$ cat src/rtl/wqe_fetch_if.sv
// Handshake and data-path bundle between the WQE fetch engine (master) and its
// scheduler / doorbell / config / DMA / cache neighbours (slave).
interface wqe_fetch_if #(
  parameter int unsigned MAX_QP       = 16,
  parameter int unsigned QP_PTR_WIDTH = 4,
  parameter int unsigned IDX_WIDTH    = 16,
  parameter int unsigned ADDR_WIDTH   = 64,
  parameter int unsigned WQE_WIDTH    = 512
);
  logic                    i_arbit_val;
  logic [QP_PTR_WIDTH-1:0] i_qp_idx;
  logic                    o_wqe_fetch_ready;
  logic [MAX_QP-1:0]       o_active;

  logic                    i_db_val;
  logic [QP_PTR_WIDTH-1:0] i_db_qp;
  logic [IDX_WIDTH-1:0]    i_db_pi;

  logic                    i_cfg_val;
  logic [QP_PTR_WIDTH-1:0] i_cfg_qp;
  logic [ADDR_WIDTH-1:0]   i_cfg_base;
  logic [3:0]              i_cfg_log_depth;

  logic                    o_dma_req_val;
  logic [ADDR_WIDTH-1:0]   o_dma_req_addr;
  logic [15:0]             o_dma_req_len;
  logic [QP_PTR_WIDTH-1:0] o_dma_req_tag;
  logic                    i_dma_req_rdy;

  logic                    i_dma_rsp_val;
  logic [WQE_WIDTH-1:0]    i_dma_rsp_data;
  logic                    i_dma_rsp_last;

  logic                    o_cache_wr_val;
  logic [QP_PTR_WIDTH-1:0] o_cache_wr_qp;
  logic [WQE_WIDTH-1:0]    o_cache_wr_data;

  logic                    o_err;

  modport master (
    input  i_arbit_val, i_qp_idx,
    output o_wqe_fetch_ready, o_active,
    input  i_db_val, i_db_qp, i_db_pi,
    input  i_cfg_val, i_cfg_qp, i_cfg_base, i_cfg_log_depth,
    output o_dma_req_val, o_dma_req_addr, o_dma_req_len, o_dma_req_tag,
    input  i_dma_req_rdy,
    input  i_dma_rsp_val, i_dma_rsp_data, i_dma_rsp_last,
    output o_cache_wr_val, o_cache_wr_qp, o_cache_wr_data,
    output o_err
  );

  modport slave (
    output i_arbit_val, i_qp_idx,
    input  o_wqe_fetch_ready, o_active,
    output i_db_val, i_db_qp, i_db_pi,
    output i_cfg_val, i_cfg_qp, i_cfg_base, i_cfg_log_depth,
    input  o_dma_req_val, o_dma_req_addr, o_dma_req_len, o_dma_req_tag,
    output i_dma_req_rdy,
    output i_dma_rsp_val, i_dma_rsp_data, i_dma_rsp_last,
    input  o_cache_wr_val, o_cache_wr_qp, o_cache_wr_data,
    input  o_err
  );
endinterface

$ cat src/rtl/wqe_fetch_engine.sv
// WQE fetch engine: turns each scheduler grant into one bounded, wrap-free DMA ring read
// and streams the returned WQEs into the per-QP cache while tracking per-QP ring pointers.
module wqe_fetch_engine #(
  parameter int unsigned MAX_QP       = 16,
  parameter int unsigned QP_PTR_WIDTH = 4,
  parameter int unsigned IDX_WIDTH    = 16,
  parameter int unsigned ADDR_WIDTH   = 64,
  parameter int unsigned WQE_WIDTH    = 512,
  parameter int unsigned MAX_BURST    = 4
) (
  input logic         sys_clk,
  input logic         sys_rst,
  wqe_fetch_if.master bus
);
  localparam int unsigned CNT_W     = $clog2(MAX_BURST) + 1;
  localparam int unsigned DEPTH_W   = IDX_WIDTH + 1;
  localparam int unsigned LD_W      = 4;
  localparam int unsigned LEN_W     = 16;
  localparam int unsigned WQE_SHIFT = 6;

  typedef enum logic [1:0] {IDLE, CALC, REQ, RSP} state_t;

  state_t                  state;
  logic [IDX_WIDTH-1:0]    pi        [MAX_QP];
  logic [IDX_WIDTH-1:0]    fptr      [MAX_QP];
  logic [ADDR_WIDTH-1:0]   base      [MAX_QP];
  logic [LD_W-1:0]         log_depth [MAX_QP];
  logic [QP_PTR_WIDTH-1:0] qp;
  logic [CNT_W-1:0]        cnt;
  logic [CNT_W-1:0]        beats;
  logic                    drop_adv;
  logic                    req_val;
  logic [ADDR_WIDTH-1:0]   req_addr;
  logic [LEN_W-1:0]        req_len;
  logic                    err;
  logic [MAX_QP-1:0]       active;

  logic [DEPTH_W-1:0]      depth_c, off_c, avail_c, room_c, cnt_c;
  logic [CNT_W-1:0]        beat_n;
  logic [WQE_WIDTH-1:0]    rsp_data;

  // Burst size for the latched QP: bounded by pending WQEs, MAX_BURST and distance to ring wrap
  always_comb begin
    depth_c = DEPTH_W'(1) << log_depth[qp];
    off_c   = DEPTH_W'(fptr[qp]) & (depth_c - DEPTH_W'(1));
    avail_c = DEPTH_W'(IDX_WIDTH'(pi[qp] - fptr[qp]));
    room_c  = depth_c - off_c;
    cnt_c   = avail_c;
    if (DEPTH_W'(MAX_BURST) < cnt_c) cnt_c = DEPTH_W'(MAX_BURST);
    if (room_c < cnt_c)              cnt_c = room_c;
  end

  assign beat_n   = beats + CNT_W'(1);
  assign rsp_data = bus.i_dma_rsp_data;

  assign bus.o_wqe_fetch_ready = (state == IDLE);
  assign bus.o_active          = active;
  assign bus.o_dma_req_val     = req_val;
  assign bus.o_dma_req_addr    = req_addr;
  assign bus.o_dma_req_len     = req_len;
  assign bus.o_dma_req_tag     = qp;
  assign bus.o_cache_wr_val    = (state == RSP) && bus.i_dma_rsp_val;
  assign bus.o_cache_wr_qp     = qp;
  assign bus.o_cache_wr_data   = rsp_data;
  assign bus.o_err             = err;

  always_ff @(posedge sys_clk or posedge sys_rst) begin
    if (sys_rst) begin
      state    <= IDLE;
      qp       <= '0;
      cnt      <= '0;
      beats    <= '0;
      drop_adv <= 1'b0;
      req_val  <= 1'b0;
      req_addr <= '0;
      req_len  <= '0;
      err      <= 1'b0;
      active   <= '0;
      for (int q = 0; q < int'(MAX_QP); q++) begin
        pi[q]        <= '0;
        fptr[q]      <= '0;
        base[q]      <= '0;
        log_depth[q] <= '0;
      end
    end else begin
      case (state)
        IDLE: begin
          if (bus.i_arbit_val) begin
            qp       <= bus.i_qp_idx;
            drop_adv <= 1'b0;
            state    <= CALC;
          end
        end
        CALC: begin
          if (cnt_c == '0) begin
            state <= IDLE;
          end else begin
            cnt      <= CNT_W'(cnt_c);
            req_addr <= base[qp] + (ADDR_WIDTH'(off_c) << WQE_SHIFT);
            req_len  <= LEN_W'(cnt_c) << WQE_SHIFT;
            beats    <= '0;
            req_val  <= 1'b1;
            state    <= REQ;
          end
        end
        REQ: begin
          if (bus.i_dma_req_rdy) begin
            req_val <= 1'b0;
            state   <= RSP;
          end
        end
        RSP: begin
          if (bus.i_dma_rsp_val) begin
            beats <= beat_n;
            if (bus.i_dma_rsp_last) begin
              if (beat_n != cnt) err <= 1'b1;
              if (!drop_adv) fptr[qp] <= fptr[qp] + IDX_WIDTH'(cnt);
              state <= IDLE;
            end else if (beat_n >= cnt) begin
              err <= 1'b1;
            end
          end
        end
        default: state <= IDLE;
      endcase

      // A reconfigured ring invalidates the in-flight fetch's pointer advance
      if (bus.i_cfg_val && (state != IDLE) && (bus.i_cfg_qp == qp)) drop_adv <= 1'b1;

      if (bus.i_db_val) pi[bus.i_db_qp] <= bus.i_db_pi;

      // Placed after doorbell and fptr advance so config wins on the same edge
      if (bus.i_cfg_val) begin
        base[bus.i_cfg_qp]      <= bus.i_cfg_base;
        log_depth[bus.i_cfg_qp] <= bus.i_cfg_log_depth;
        pi[bus.i_cfg_qp]        <= '0;
        fptr[bus.i_cfg_qp]      <= '0;
      end

      for (int q = 0; q < int'(MAX_QP); q++) active[q] <= (pi[q] != fptr[q]);
    end
  end
endmodule

$ cat src/flat_wrapper.sv
// flat-port wrapper written by rule: the top's interface ports become plain ports
module wqe_fetch_engine_flat 
#(
  parameter int unsigned MAX_QP       = 16,
  parameter int unsigned QP_PTR_WIDTH = 4,
  parameter int unsigned IDX_WIDTH    = 16,
  parameter int unsigned ADDR_WIDTH   = 64,
  parameter int unsigned WQE_WIDTH    = 512,
  parameter int unsigned MAX_BURST    = 4
)
  (sys_clk, sys_rst, bus_i_arbit_val, bus_i_qp_idx, bus_o_wqe_fetch_ready, bus_o_active, bus_i_db_val, bus_i_db_qp, bus_i_db_pi, bus_i_cfg_val, bus_i_cfg_qp, bus_i_cfg_base, bus_i_cfg_log_depth, bus_o_dma_req_val, bus_o_dma_req_addr, bus_o_dma_req_len, bus_o_dma_req_tag, bus_i_dma_req_rdy, bus_i_dma_rsp_val, bus_i_dma_rsp_data, bus_i_dma_rsp_last, bus_o_cache_wr_val, bus_o_cache_wr_qp, bus_o_cache_wr_data, bus_o_err);
  wqe_fetch_if #(.MAX_QP(MAX_QP), .QP_PTR_WIDTH(QP_PTR_WIDTH), .IDX_WIDTH(IDX_WIDTH), .ADDR_WIDTH(ADDR_WIDTH), .WQE_WIDTH(WQE_WIDTH)) bus_i ();
  input logic sys_clk;
  input logic sys_rst;
  input wire logic [$bits(bus_i.i_arbit_val)-1:0] bus_i_arbit_val;
  input wire logic [$bits(bus_i.i_qp_idx)-1:0] bus_i_qp_idx;
  output wire logic [$bits(bus_i.o_wqe_fetch_ready)-1:0] bus_o_wqe_fetch_ready;
  output wire logic [$bits(bus_i.o_active)-1:0] bus_o_active;
  input wire logic [$bits(bus_i.i_db_val)-1:0] bus_i_db_val;
  input wire logic [$bits(bus_i.i_db_qp)-1:0] bus_i_db_qp;
  input wire logic [$bits(bus_i.i_db_pi)-1:0] bus_i_db_pi;
  input wire logic [$bits(bus_i.i_cfg_val)-1:0] bus_i_cfg_val;
  input wire logic [$bits(bus_i.i_cfg_qp)-1:0] bus_i_cfg_qp;
  input wire logic [$bits(bus_i.i_cfg_base)-1:0] bus_i_cfg_base;
  input wire logic [$bits(bus_i.i_cfg_log_depth)-1:0] bus_i_cfg_log_depth;
  output wire logic [$bits(bus_i.o_dma_req_val)-1:0] bus_o_dma_req_val;
  output wire logic [$bits(bus_i.o_dma_req_addr)-1:0] bus_o_dma_req_addr;
  output wire logic [$bits(bus_i.o_dma_req_len)-1:0] bus_o_dma_req_len;
  output wire logic [$bits(bus_i.o_dma_req_tag)-1:0] bus_o_dma_req_tag;
  input wire logic [$bits(bus_i.i_dma_req_rdy)-1:0] bus_i_dma_req_rdy;
  input wire logic [$bits(bus_i.i_dma_rsp_val)-1:0] bus_i_dma_rsp_val;
  input wire logic [$bits(bus_i.i_dma_rsp_data)-1:0] bus_i_dma_rsp_data;
  input wire logic [$bits(bus_i.i_dma_rsp_last)-1:0] bus_i_dma_rsp_last;
  output wire logic [$bits(bus_i.o_cache_wr_val)-1:0] bus_o_cache_wr_val;
  output wire logic [$bits(bus_i.o_cache_wr_qp)-1:0] bus_o_cache_wr_qp;
  output wire logic [$bits(bus_i.o_cache_wr_data)-1:0] bus_o_cache_wr_data;
  output wire logic [$bits(bus_i.o_err)-1:0] bus_o_err;
  assign bus_i.i_arbit_val = bus_i_arbit_val;
  assign bus_i.i_qp_idx = bus_i_qp_idx;
  assign bus_o_wqe_fetch_ready = bus_i.o_wqe_fetch_ready;
  assign bus_o_active = bus_i.o_active;
  assign bus_i.i_db_val = bus_i_db_val;
  assign bus_i.i_db_qp = bus_i_db_qp;
  assign bus_i.i_db_pi = bus_i_db_pi;
  assign bus_i.i_cfg_val = bus_i_cfg_val;
  assign bus_i.i_cfg_qp = bus_i_cfg_qp;
  assign bus_i.i_cfg_base = bus_i_cfg_base;
  assign bus_i.i_cfg_log_depth = bus_i_cfg_log_depth;
  assign bus_o_dma_req_val = bus_i.o_dma_req_val;
  assign bus_o_dma_req_addr = bus_i.o_dma_req_addr;
  assign bus_o_dma_req_len = bus_i.o_dma_req_len;
  assign bus_o_dma_req_tag = bus_i.o_dma_req_tag;
  assign bus_i.i_dma_req_rdy = bus_i_dma_req_rdy;
  assign bus_i.i_dma_rsp_val = bus_i_dma_rsp_val;
  assign bus_i.i_dma_rsp_data = bus_i_dma_rsp_data;
  assign bus_i.i_dma_rsp_last = bus_i_dma_rsp_last;
  assign bus_o_cache_wr_val = bus_i.o_cache_wr_val;
  assign bus_o_cache_wr_qp = bus_i.o_cache_wr_qp;
  assign bus_o_cache_wr_data = bus_i.o_cache_wr_data;
  assign bus_o_err = bus_i.o_err;
  wqe_fetch_engine #(.MAX_QP(MAX_QP), .QP_PTR_WIDTH(QP_PTR_WIDTH), .IDX_WIDTH(IDX_WIDTH), .ADDR_WIDTH(ADDR_WIDTH), .WQE_WIDTH(WQE_WIDTH), .MAX_BURST(MAX_BURST)) u_core (.sys_clk(sys_clk), .sys_rst(sys_rst), .bus(bus_i));
endmodule
$ cat config.mk
export PLATFORM = ihp-sg13g2
export DESIGN_NAME = wqe_fetch_engine_flat
export DESIGN_NICKNAME = d
export VERILOG_FILES = /design/src/rtl/wqe_fetch_if.sv /design/src/rtl/wqe_fetch_engine.sv /design/src/flat_wrapper.sv
export SDC_FILE = /design/constraint.sdc
export NUM_CORES = 2
export LEC_CHECK = 0
export BUFFER_PORTS_ARGS = -buffer_cell sg13g2_buf_2
export CORE_MARGIN = 20
export CORE_UTILIZATION = 54
export CTS_BUF_LIST = sg13g2_buf_2 sg13g2_buf_4 sg13g2_buf_8
export CTS_CLUSTER_SIZE = 8
export DETAILED_ROUTE_END_ITERATION = 8
export PLACE_DENSITY = 0.8
export SYNTH_ARGS = -nofsm -noshare
export SYNTH_HDL_FRONTEND = slang
export SYNTH_SLANG_ARGS = --single-unit
$ cat constraint.sdc
create_clock -name sys_clk -period 28.6 [get_ports sys_clk]
set_input_delay 1.43 -clock sys_clk [delete_from_list [all_inputs] [get_ports sys_clk]]
set_output_delay 1.43 -clock sys_clk [all_outputs]
set_load 0.03 [all_outputs]
==> flow_summary.ini <==
[routing]
drt_iter0_markers = 4708
drc = 0
wire_per_inst_um = 52.1
ant_nets = 0
wl_metal4_um = 30300
dr.pass1.iters = 7
wl_metal2_um = 184000
wl_metal3_um = 176000
drt-vias-per-instance = 7.97
wl_um = 395000
vias = 60394

[die]
initial_core_util = 0.547
tapCellCount = 0
die_h_um = 583
io_pins = 1236
fp.dieArea_um2 = 340000
die_w_um = 583
core_region_area_um2 = 291000
fp-row-count = 142

[global_routing]
grt_pass1_wl_um = 554000
antenna_found_initial = 4
overflow = 0
grt_max_degree = 17
grt_pass1_vias = 61059
gr-usage-all-layers = 0.144

[setup_path]
worstRegToRegCells = 23
endpoint = u_core.bus.o_dma_req_addr[51]
crit_path_cell_trace = buf_1 > buf_1 > buf_1 > buf_1 > buf_1 > buf_1 > mux4_1 > mux4_1 > xor2_1 > mux2_1 > a21oi_1 > a221oi_1 > nand3_1 > nor4_1 > nand3b_1 > nand3_1 > a221oi_1 > a22oi_1 > buf_1 > buf_1 > buf_1 > buf_1 > mux2_1
startpoint = u_core.bus.o_cache_wr_qp[0]
critPathTopFamily = buffers and inverters
cp.required_ps = 28980
start_kind = flip-flop
cp_max_fo = 8
r2r_end = u_core.bus.o_dma_req_addr[51]
cp_data_arrival_time_ps = 6590
path_depth = 23
r2r_start = u_core.bus.o_cache_wr_qp[0]
cp_common_cell = buf_1
r2r_setup_slack_ps = 22390
endpoint_kind = flip-flop
slowest_stage = buf_1
slowest_delay_ps = 520
path_buf_inv = 10
path_class = reg2reg

[power]
ir_drop_uv = 1510
cellPowerDensity_nw_per_um2 = 50.2
leakagePower_uw = 9.13

[place]
io_buffers = 198
pre_cts_slack_ps = 22510
gp_congestion = 0.691
placed_area_um2 = 157000
hpwl_um = 310000

[final_layout]
area_delta_synth_final_pct = 2.62
nets = 8180
final_cell_area_um2 = 164000
diodes = 0
drive_above_1_share = 0.0637
fill_cells = 14064

[yosys]
synth_comb_area_leader = multiplexers
synthTopCellsByCount = 1,695 x dfrbpq_1, 1,169 x mux2_1, 1,101 x buf_1
yosysMostFrequentCell = dfrbpq_1
ys_types = 37
ys_seq_area_frac = 0.521
synth_seq_cells = 1695
synth_area_leaders = dfrbpq_1 52%, mux2_1 13%, mux4_1 12%, buf_1 5.0%, nand2_1 3.1%
synth-simple-area-share = 0.0895
synthXorXnorAreaFrac = 0.0332
yosys.area.top_type = dfrbpq_1
synth_ff_type = dfrbpq_1
synthCells = 7367
synthDominantCellAreaShare = 0.521
synthMuxAreaShare = 0.249
synth-compound-area-share = 0.0318
syn-cell-area_um2 = 159000
avgSynthCellArea_um2 = 21.6
synth_warnings = 1

[timing]
fanout_violations = 1
fin_ws_ps = 22390
grt_setup_unrepaired = no
setup_viol = 0
tns_ps = 0
max_slew.worst_pin.slew_ps = 1030
fin_crit_sh = 0.217
final_max_slew_viol_count = 0
fin_crit_ps = 6210
clock_skew_ps = 57.0
slew_headroom = 0.589
final_hold_viol_count = 0
max_freq_mhz = 161

[clock_tree]
h-tree-depth = 5
cts.repair.resized = 0
hold_buffers = 0
root_buffer = buf_8
clockBufferDepth = 4
cts.sinks = 1695
clkLatencyLatePin_ps = 540
clk_pin_slew_worst_paths_ps = 30
postCtsSetupRepairBufs = 0
cts_buffers = 262
cts_tree = built

[status]
status = finished, violations left
violations = max-fanout violations

[worst_hold_path]
hold_path.class = reg2reg

[job]
maxCapViolations = 0
cell usage in the layout (no fill, tap or decap), types with 2 or more instances in the layout:
cell type and instances:
a22oi_1 48, mux4_1 485, buf_1 1046, dfrbpq_1 1695, xnor2_1 82, or2_1 35, nor3_1 175, and2_1 54
tielo 13, inv_2 3, nor2_1 541, nor4_2 2, mux2_1 1169, buf_2 198, o21ai_1 48, nand3_1 50
nor3_2 2, and3_1 10, a21oi_2 2, a21oi_1 393, nor2b_1 14, nand4_1 38, a221oi_1 19, buf_8 274
and4_1 15, nand3b_1 9, or4_1 6, or3_1 13, inv_1 36, xor2_1 282, nand2_1 690, nand2b_1 34
nor4_1 76, a21o_1 19
worst register-to-register path, stage delays in order, from the launching register on:
cell	delay [ps]
dfrbpq_1	280
buf_1	280
buf_1	340
buf_1	280
buf_1	350
buf_1	380
buf_1	380
mux4_1	360
mux4_1	260
xor2_1	140
mux2_1	160
a21oi_1	80
a221oi_1	100
nand3_1	110
nor4_1	280
nand3b_1	250
nand3_1	120
a221oi_1	120
a22oi_1	380
buf_1	520
buf_1	190
buf_1	230
buf_1	270
mux2_1	210
report_power, final:
part / switching, uW / internal (uW) / total [uW]
sequential: 291 / 3950 / 4240
combinational: 1280 / 1380 / 2660
clock: 602 / 706 / 1320
area by class of cell:
type | instances | area [um^2] | area share
clock buffers | 274 | 6460 | 0.0395
inverters | 35 | 192 | 0.00118
multi-input cells | 4313 | 64300 | 0.393
clock inverters | 4 | 25.4 | 0.000155
repair buffers | 1244 | 9390 | 0.0574
flip-flops and latches | 1695 | 83000 | 0.508
tie cells | 13 | 94.3 | 0.000577
per-layer routing:
| layer | GRT usage | part of all wire | vias up |
|---|---|---|---|
| Metal4 | 0.0235 | 0.077 | 206 |
| Metal2 | 0.324 | 0.46 | 29890 |
| Metal3 | 0.230 | 0.44 | 2909 |
| Metal5 | 0.00611 | 0.014 | - |
| Metal1 | - | - | 27389 |
state kept, by name, summed over array words and instances, names as in the netlist, 2 cells and up:
name                       count
u_core.bus.o_dma_req_addr     64
u_core.pi                    256
u_core.cnt                     2
u_core.base                 1024
u_core.bus.o_cache_wr_qp       4
u_core.fptr                  256
u_core.log_depth              64
u_core.bus.o_active           16
u_core.beats                   3
u_core.state                   2
cells by family after synthesis:
group | Yosys count
and+or+nand+nor | 1766
DFF | 1695
muxes | 1654
buffers and inverters | 1358
AOI/OAI and AO/OA | 529
xor gates and xnor gates | 364
other | 1
worst min path at each step:
stage	startpoint	endpoint	slack [ps]	depth (start not counted)
floorplan	u_core.fptr[225]	u_core.fptr[225]	300	2
global placement	u_core.bus.o_err	u_core.bus.o_err	280	1
detailed placement	u_core.bus.o_err	u_core.bus.o_err	280	1
CTS	u_core.bus.o_err	u_core.bus.o_err	290	1
global route	u_core.bus.o_err	u_core.bus.o_err	310	1
finish	u_core.bus.o_err	u_core.bus.o_err	290	1
per-stage QoR:
step           total power, uW   util  cells  hold WS [ps]
2_1_floorplan             6540      -   7379           295
3_3_place_gp              6790  0.539   7300           275
3_5_place_dp              6850  0.539   7300           282
4_1_cts                   8130  0.561   7578           291
5_1_grt                   8430  0.561   7578           306
6_report                  8210  0.561   7578           291
No activity file was read; power rests on OpenSTA's default activity.
